## src/rtl/wrr_arbiter_if.sv

```systemverilog
// Request/grant bundle between the requesting masters and the weighted
// round-robin arbiter. The master side drives requests and weights; the
// slave side (the arbiter) returns the registered grant.
interface wrr_arbiter_if #(
  parameter int N        = 4,
  parameter int WEIGHT_W = 3,
  parameter int ID_W     = $clog2(N)
);
  logic [N-1:0]          Req;
  logic [N*WEIGHT_W-1:0] Weight;
  logic [N-1:0]          Grant;
  logic [ID_W-1:0]       Grant_Id;
  logic                  Grant_Valid;

  modport master (
    output Req,
    output Weight,
    input  Grant,
    input  Grant_Id,
    input  Grant_Valid
  );

  modport slave (
    input  Req,
    input  Weight,
    output Grant,
    output Grant_Id,
    output Grant_Valid
  );
endinterface

```

## src/rtl/wrr_arbiter.sv

```systemverilog
// Weighted round-robin arbiter. Grants one of N requesters at a time with a
// registered one-hot grant; a grantee keeps the grant for up to its latched
// weight in consecutive cycles (weight 0 counts as 1), then the search
// resumes just past it. Dropping the request mid-burst forfeits the rest.
module wrr_arbiter #(
  parameter int N        = 4,
  parameter int WEIGHT_W = 3,
  parameter int ID_W     = $clog2(N)
) (
  input  logic        clk,
  input  logic        rst_n,
  wrr_arbiter_if.slave bus
);

  typedef enum logic {IDLE, BURST} state_t;

  state_t                state, state_nxt;
  logic [N-1:0]          grant, grant_nxt;
  logic [ID_W-1:0]       cur, cur_nxt;
  logic [ID_W-1:0]       ptr, ptr_nxt;
  logic [WEIGHT_W-1:0]   cnt, cnt_nxt;
  logic [WEIGHT_W-1:0]   wcur, wcur_nxt;
  logic                  hold;
  logic                  found;
  logic [ID_W-1:0]       pick;

  // A zero weight field still buys one cycle of grant.
  function automatic logic [WEIGHT_W-1:0] eff_weight(input logic [WEIGHT_W-1:0] w);
    return (w == '0) ? WEIGHT_W'(1) : w;
  endfunction

  // Circular search of the request vector starting at start; the lowest
  // offset from start wins.
  function automatic logic [ID_W:0] find_next(input logic [N-1:0] req,
                                              input logic [ID_W-1:0] start);
    logic [ID_W:0] res;
    res = '0;
    for (int s = N - 1; s >= 0; s--) begin
      int idx;
      idx = (int'(start) + s) % N;
      if (req[idx]) begin
        res = {1'b1, ID_W'(idx)};
      end
    end
    return res;
  endfunction

  // Candidate for the next grant start, searched from the rotation pointer.
  always_comb begin
    {found, pick} = find_next(bus.Req, ptr);
  end

  // Next-state decision: hold the burst, rotate/start a new one, or go idle.
  always_comb begin
    state_nxt = state;
    grant_nxt = grant;
    cur_nxt   = cur;
    ptr_nxt   = ptr;
    cnt_nxt   = cnt;
    wcur_nxt  = wcur;
    // Widened compare keeps cnt+1 from wrapping at the maximum weight.
    hold = (state == BURST) && bus.Req[cur] &&
           (({1'b0, cnt} + 1'b1) < {1'b0, wcur});
    if (hold) begin
      cnt_nxt = cnt + WEIGHT_W'(1);
    end else if (found) begin
      state_nxt = BURST;
      grant_nxt = {{(N-1){1'b0}}, 1'b1} << pick;
      cur_nxt   = pick;
      cnt_nxt   = '0;
      wcur_nxt  = eff_weight(bus.Weight[pick*WEIGHT_W +: WEIGHT_W]);
      ptr_nxt   = (pick == ID_W'(N - 1)) ? '0 : pick + ID_W'(1);
    end else begin
      state_nxt = IDLE;
      grant_nxt = '0;
      cur_nxt   = '0;
      cnt_nxt   = '0;
    end
  end

  // State, grant and burst bookkeeping registers with asynchronous reset.
  always_ff @(posedge clk or negedge rst_n) begin
    if (!rst_n) begin
      state <= IDLE;
      grant <= '0;
      cur   <= '0;
      ptr   <= '0;
      cnt   <= '0;
      wcur  <= WEIGHT_W'(1);
    end else begin
      state <= state_nxt;
      grant <= grant_nxt;
      cur   <= cur_nxt;
      ptr   <= ptr_nxt;
      cnt   <= cnt_nxt;
      wcur  <= wcur_nxt;
    end
  end

  assign bus.Grant       = grant;
  assign bus.Grant_Id    = cur;
  assign bus.Grant_Valid = |grant;

endmodule

```

## src/flat_wrapper.sv

```systemverilog
// flat-port wrapper written by rule: the top's interface ports become plain ports
module wrr_arbiter_flat 
#(
  parameter int N        = 4,
  parameter int WEIGHT_W = 3,
  parameter int ID_W     = $clog2(N)
)
  (clk, rst_n, bus_Req, bus_Weight, bus_Grant, bus_Grant_Id, bus_Grant_Valid);
  wrr_arbiter_if #(.N(N), .WEIGHT_W(WEIGHT_W), .ID_W(ID_W)) bus_i ();
  input  logic clk;
  input  logic rst_n;
  input wire logic [$bits(bus_i.Req)-1:0] bus_Req;
  input wire logic [$bits(bus_i.Weight)-1:0] bus_Weight;
  output wire logic [$bits(bus_i.Grant)-1:0] bus_Grant;
  output wire logic [$bits(bus_i.Grant_Id)-1:0] bus_Grant_Id;
  output wire logic [$bits(bus_i.Grant_Valid)-1:0] bus_Grant_Valid;
  assign bus_i.Req = bus_Req;
  assign bus_i.Weight = bus_Weight;
  assign bus_Grant = bus_i.Grant;
  assign bus_Grant_Id = bus_i.Grant_Id;
  assign bus_Grant_Valid = bus_i.Grant_Valid;
  wrr_arbiter #(.N(N), .WEIGHT_W(WEIGHT_W), .ID_W(ID_W)) u_core (.clk(clk), .rst_n(rst_n), .bus(bus_i));
endmodule
```

## config.mk

```make
export PLATFORM = ihp-sg13g2
export DESIGN_NAME = wrr_arbiter_flat
export DESIGN_NICKNAME = d
export VERILOG_FILES = /design/src/rtl/wrr_arbiter_if.sv /design/src/rtl/wrr_arbiter.sv /design/src/flat_wrapper.sv
export SDC_FILE = /design/constraint.sdc
export NUM_CORES = 1
export LEC_CHECK = 0
export ABC_AREA = 0
export BUFFER_PORTS_ARGS = -buffer_cell sg13g2_buf_2
export CAP_MARGIN = 25
export CORE_AREA = 30 30 93 96
export CTS_CLUSTER_SIZE = 7
export DETAILED_ROUTE_END_ITERATION = 12
export DIE_AREA = 0 0 123 126
export GPL_TIMING_DRIVEN = 0
export SLEW_MARGIN = 20
export SYNTH_ARGS = -nofsm -noshare
export SYNTH_HDL_FRONTEND = slang
export SYNTH_SLANG_ARGS = --single-unit
```

## constraint.sdc

```tcl
create_clock -name clk -period 2.45 [get_ports clk]
set_input_delay 0.1225 -clock clk [delete_from_list [all_inputs] [get_ports clk]]
set_output_delay 0.1225 -clock clk [all_outputs]
set_load 0.03 [all_outputs]
```

==> results of run 1 <==
-- registers in the layout (all words and copies together), names as in the netlist --
register / cells
u_core.bus.Grant_Id: 2
u_core.cnt: 3
u_core.bus.Grant: 4
u_core.state: 1
u_core.wcur: 3
u_core.ptr: 2
-- layout make-up --
| class | instances | area share |
|---|---|---|
| multi-input combinational | 57 | 0.398 |
| sequential | 15 | 0.396 |
| timing repair buffer | 28 | 0.133 |
| buffer | 4 | 0.0362 |
| clock buffer | 5 | 0.0245 |
| inverter | 3 | 0.00881 |
| clock inverter | 1 | 0.00294 |
-- how the worst max path moves through the flow --
| stage | from | to | slack, ns | cells after the start |
|---|---|---|---|---|
| after floorplan | u_core.bus.Grant_Id[0] | u_core.wcur[2] | 1.35 | 5 |
| final | u_core.cnt[0] | u_core.bus.Grant_Id[0] | 1.07 | 8 |
| after detailed placement | bus_Req[1] | u_core.wcur[0] | 1.07 | 9 |
| after global placement | u_core.cnt[1] | u_core.bus.Grant[0] | 1.28 | 7 |
| after CTS | u_core.cnt[0] | u_core.bus.Grant_Id[0] | 1.07 | 8 |
| after global routing | u_core.cnt[0] | u_core.bus.Grant_Id[0] | 0.96 | 8 |
-- per-stage QoR --
stage	hold WS (ns)	worst slack (ns)	area [sq um]	total power, uW
3_5_place_dp	0.291	1.07	1800	1080
6_report	0.220	1.07	1850	1160
5_1_grt	0.218	0.960	1850	1230
4_1_cts	0.210	1.07	1850	1170
2_1_floorplan	0.220	1.35	1560	946
3_3_place_gp	0.285	1.28	1770	1050
-- per-layer routing --
layer / GRT usage / part of all wire
Metal3: 0.0480 / 0.43
Metal2: 0.0762 / 0.54
Metal4: 0 / 0.031
Metal5: 0 / 0
-- cell families (layout without fill, tap and decap cells) --
kind of cell	after synthesis	in the layout
simple gates	29	29
compound gates	15	15
flops	15	15
mux	11	11
buf+inv	7	41
xor+xnor	2	2
-- critical path, stage by stage (launching register included) --
cell and delay, ns:
dfrbpq_1 0.24, nand2_2 0.11, nor2_1 0.09, or4_1 0.11
and4_1 0.16, buf_4 0.11, buf_8 0.08, buf_1 0.17
mux2_1 0.20
-- placed cells by master, fill, tap and decap left out, types with 3 or more instances in the layout --
cell      synthesis  layout
buf_2             0      29
dfrbpq_1         15      15
o21ai_1           7       7
nor2b_1           7       7
mux2_1            7       7
a21oi_1           5       5
mux4_1            4       4
nor2_1            4       4
nand2_1           4       4
inv_1             3       4
buf_1             0       4
nand2b_1          3       3
buf_4             3       3
-- power groups by stage --
stage | Clock (uW) | Sequential (uW) | Combinational, uW
after CTS | 98.4 | 539 | 535
after global placement | 0 | 541 | 514
after detailed placement | 0 | 544 | 533
after floorplan | 0 | 564 | 382
final | 95.2 | 537 | 528
after global routing | 107 | 546 | 580
==> qor.yml, run 1 <==
routed_wirelength_microns: 3180
dr.pass1.iters: 4
grt_pass1_wl_microns: 4940
synth_top_area_frac: 0.472
clock-root-buffer: "buf_2"
route.metal3.wl_microns: 1350
post-cts-setup-buffers: 0
p_sw_frac: 0.291
slew-limit-headroom: 0.839
yosysMostFrequentCell: "dfrbpq_1"
hpwlAfterDp_microns: 2650
critPathArrivalTime_ns: 1.44
drc_errors: 0
tapCellCount: 0
io_pins: 25
r2r_start: "u_core.cnt[0]"
p_switching_uw: 338
synthMuxAreaShare: 0.179
clockPowerShare: 0.082
htree_num_levels: 2
power.leakage_uw: 0.142
synth_comb_area_leader: "simple AND/OR/NAND/NOR gates"
cp_max_fo: 8
diodes: 0
syn_inst: 79
power_frac_seq: 0.463
pwr_density_cell_mw_per_mm2: 626
finalSetupViolCount: 0
cts_buffers: 5
syn_area_sq_mm: 0.00156
critPathLaunchType: "register"
die_w_microns: 123
min_from: "bus_Req[0]"
cts_resized: 0
initial_core_util: 0.388
synth_top_cell_by_area: "dfrbpq_1"
clock_path_buffers: 2
numPortBuffers: 24
placedCellCount: 107
clock_sinks: 15
yosys_warnings: 1
core_sq_mm: 0.00401
period_needed_ns: 1.38
intPower_uw: 822
wl_metal2_microns: 1720
path_class: "register to register"
synth_commonest_cells: "dfrbpq_1, mux2_1, nor2b_1, o21ai_1, a21oi_1"
reg2regPathDepth: 8
synth_flop_cell: "dfrbpq_1"
min_to: "u_core.state"
clk_pin_slew_ns: 0.05
setup_tns_ns: 0
ir_worst_vdd_mv: 6.73
hold-path-cell-count: 3
clk_latency_ns: 0.18
fin_crit_sh: 0.562
finish.utilization: 0.462
drive_gt1_frac: 0.310
wl_per_cell_microns: 28.1
slew_violations: 0
postSynthAreaPerCell_sq_um: 19.7
comb_power_share: 0.455
grt_start_max_net_pins: 9
fillerInstances: 252
antenna_left: 0
synth-compound-area-share: 0.0967
dr.first_iter.drc_count: 36
synthSimpleGateAreaFrac: 0.179
synth_cell_types: 24
hold_path.class: "primary input to register"
fin_skew_ns: 0.00442
placementRows: 17
cts_tree: "built"
synth_xor_area_frac: 0.0186
vias: 683
metal4_length_microns: 100
vias_per_cell: 6.04
gp_congestion: 0.535
worst_ep_required_time_ns: 2.52
fmax_mhz: 727
r2r-end: "u_core.bus.Grant_Id[0]"
ctsHoldBuffers: 0
drv_cap: 0
rsz0062_at_grt: "false"
die_h_microns: 126
die_area_sq_mm: 0.0155
syn2layout_area_growth_pct: 19.1
reg2reg_slack_ns: 1.07
synth_nets: 97
regArea_sq_um: 735
ys_ff_latch: 15
grt_overflow: 0
multiInputGateArea_sq_um: 738
synth_area_leaders: "dfrbpq_1, mux4_1, mux2_1"
antenna_found_initial: 0
crit_path_end_kind: "register"
yosysSeqAreaShare: 0.472
finalNonFillerCells: 113
drv_fanout: 0
finalHoldViolations: 0
nets: 132
worst_pin_slew_ns: 0.403
track_usage: 0.0302
outcome: "complete, no violations"
grt_pass1_vias: 723
Note: power is estimated with default switching activity, not from simulation.
==> run 2: changes to the inputs <==
- ABC_AREA: 0 -> 1
- PLACE_DENSITY: default -> 0.7
- clock period: 2.45 -> 1.3 ns (I/O delays scaled with it)
==> qor.yml, run 2 <==
outcome: "finished with violations"
violations: "setup timing"
antenna_found_initial: 0
final_common_cell: "buf_2"
synth_top_area_frac: 0.405
tapCellCount: 0
slew_violations: 0
slew-limit-headroom: 0.909
clock_path_buffers: 2
ys_ff_latch: 15
initial_core_util: 0.452
drive_gt1_frac: 0.344
diodes: 0
synth_top_cell_by_area: "dfrbpq_1"
track_usage: 0.0332
fin_crit_sh: 1.02
synth_commonest_cells: "nand2_1, dfrbpq_1, inv_1, nand2_2, o21ai_1"
largest_reg_flops: 4
vias: 964
top_layer: "Metal4"
synth_cell_types: 23
nets: 199
hpwlAfterDp_microns: 2960
drv_cap: 0
syn_area_sq_mm: 0.00181
mostFrequentLayoutCells: "buf_2, nand2_1, nand2_2"
synth_flop_cell: "dfrbpq_1"
finalHoldViolations: 0
clock-root-buffer: "buf_2"
dr.first_iter.drc_count: 33
synth_area_leaders: "dfrbpq_1, nand2_1, nand2_2"
io_pins: 25
critPathLaunchType: "register"
synthMuxAreaShare: 0.0200
yosysSeqAreaShare: 0.405
fmax_mhz: 755
postSynthAreaPerCell_sq_um: 13.5
cp_max_fo: 8
clock_sinks: 15
rsz0062_at_grt: "true"
synth-compound-area-share: 0.107
grt_start_max_net_pins: 9
synthSimpleGateAreaFrac: 0.362
route.metal3.wl_microns: 1640
dr.pass1.iters: 4
hold_ws_ns: 0.179
core_sq_mm: 0.00401
drc_errors: 0
critPathArrivalTime_ns: 1.39
syn_inst: 134
grt_overflow: 0
crit_path_end_kind: "register"
wl_metal2_microns: 2060
antenna_left: 0
worst_pin_slew_ns: 0.229
routed_wirelength_microns: 3750
yosys_warnings: 1
path_class: "register to register"
yosysMostFrequentCell: "nand2_1"
gp_congestion: 0.541
setup_slack_ns: -0.0243
synth_nets: 152
fin_skew_ns: 0.00340
worst_ep_required_time_ns: 1.36
syn2layout_area_growth_pct: 23.5
die_w_microns: 123
grt_pass1_wl_microns: 5800
cts_buffers: 5
period_needed_ns: 1.32
finalSetupViolCount: 1
vias_per_cell: 5.36
placementRows: 17
synth_comb_area_leader: "simple AND/OR/NAND/NOR gates"
finish.utilization: 0.558
metal4_length_microns: 42
wl_per_cell_microns: 20.8
die_h_microns: 126
drv_fanout: 0
clk_pin_slew_ns: 0.04
die_area_sq_mm: 0.0155
ctsHoldBuffers: 0
reg2regPathDepth: 13
grt_pass1_vias: 949
synth_xor_area_frac: 0.0240
htree_num_levels: 2
cts_tree: "built"
hold-path-cell-count: 6
hold_path.class: "primary input to register"
clk_latency_ns: 0.18
numPortBuffers: 24
[run 2: cell families (layout without fill, tap and decap cells)]
logic type | count (synthesis) | count (layout)
buffers and inverters | 17 | 63
AO/OA/AOI/OAI | 21 | 21
AND/OR/NAND/NOR | 76 | 76
XOR/XNOR | 3 | 3
multiplexers | 2 | 2
flip-flops | 15 | 15
[run 2: worst max-delay path, stage by stage (launching register included)]
cell and delay, ns:
dfrbpq_2 0.21, buf_16 0.09, nand2_1 0.08, nand2_2 0.06, inv_1 0.03, o21ai_1 0.12
nand2_1 0.10, nand2_2 0.11, buf_1 0.10, nand2_2 0.08, o21ai_1 0.10, nor2_1 0.05
nand3_1 0.04, nand2_1 0.04
[run 2: metal layers]
metal / vias up / global-route usage
Metal1: 530 / -
Metal5: - / 0
Metal2: 418 / 0.0854
Metal3: 16 / 0.0516
Metal4: 0 / 0
[run 2: repair_timing]
action,CTS,global route
gates resized for setup,9,8
setup buffers,9,4
endpoints found under the setup margin,11,7
pin swaps,7,12
[run 2: final cells by class]
class,instances,area (sq um)
Multi-Input combinational cell,102,958
Clock inverter,1,5.44
Clock buffer,5,45.4
Inverter,16,103
Fill cell,254,1770
Sequential cell,15,737
Timing Repair Buffer,41,390
[run 2: worst paths after layout]
kind                                 from             endpoint  slack [ns]
max in group asynchronous           rst_n  u_core.bus.Grant[0]        0.96
setup reg to reg            u_core.ptr[0]       u_core.wcur[0]       -0.02
setup / recovery            u_core.ptr[0]       u_core.wcur[0]       -0.02
min in group asynchronous           rst_n       u_core.wcur[1]        0.28
hold / removal              bus_Weight[3]       u_core.wcur[0]        0.18
hold reg to reg            u_core.wcur[0]       u_core.wcur[0]        0.31
[run 2: stage by stage]
stage,setup TNS (ns),setup slack [ns],std cells,area (sq um)
floorplan,0,0.104,134,1810
global placement,-0.00495,-0.00495,158,2030
detailed placement,-1.96,-0.321,163,2070
CTS,-0.00349,-0.00349,177,2190
global route,-0.275,-0.115,180,2240
finish,-0.0243,-0.0243,180,2240
Power of run 2 is left out: the tool's default activity adds up to more than one toggle a clock period on the data nets, which glitch-free logic cannot reach.
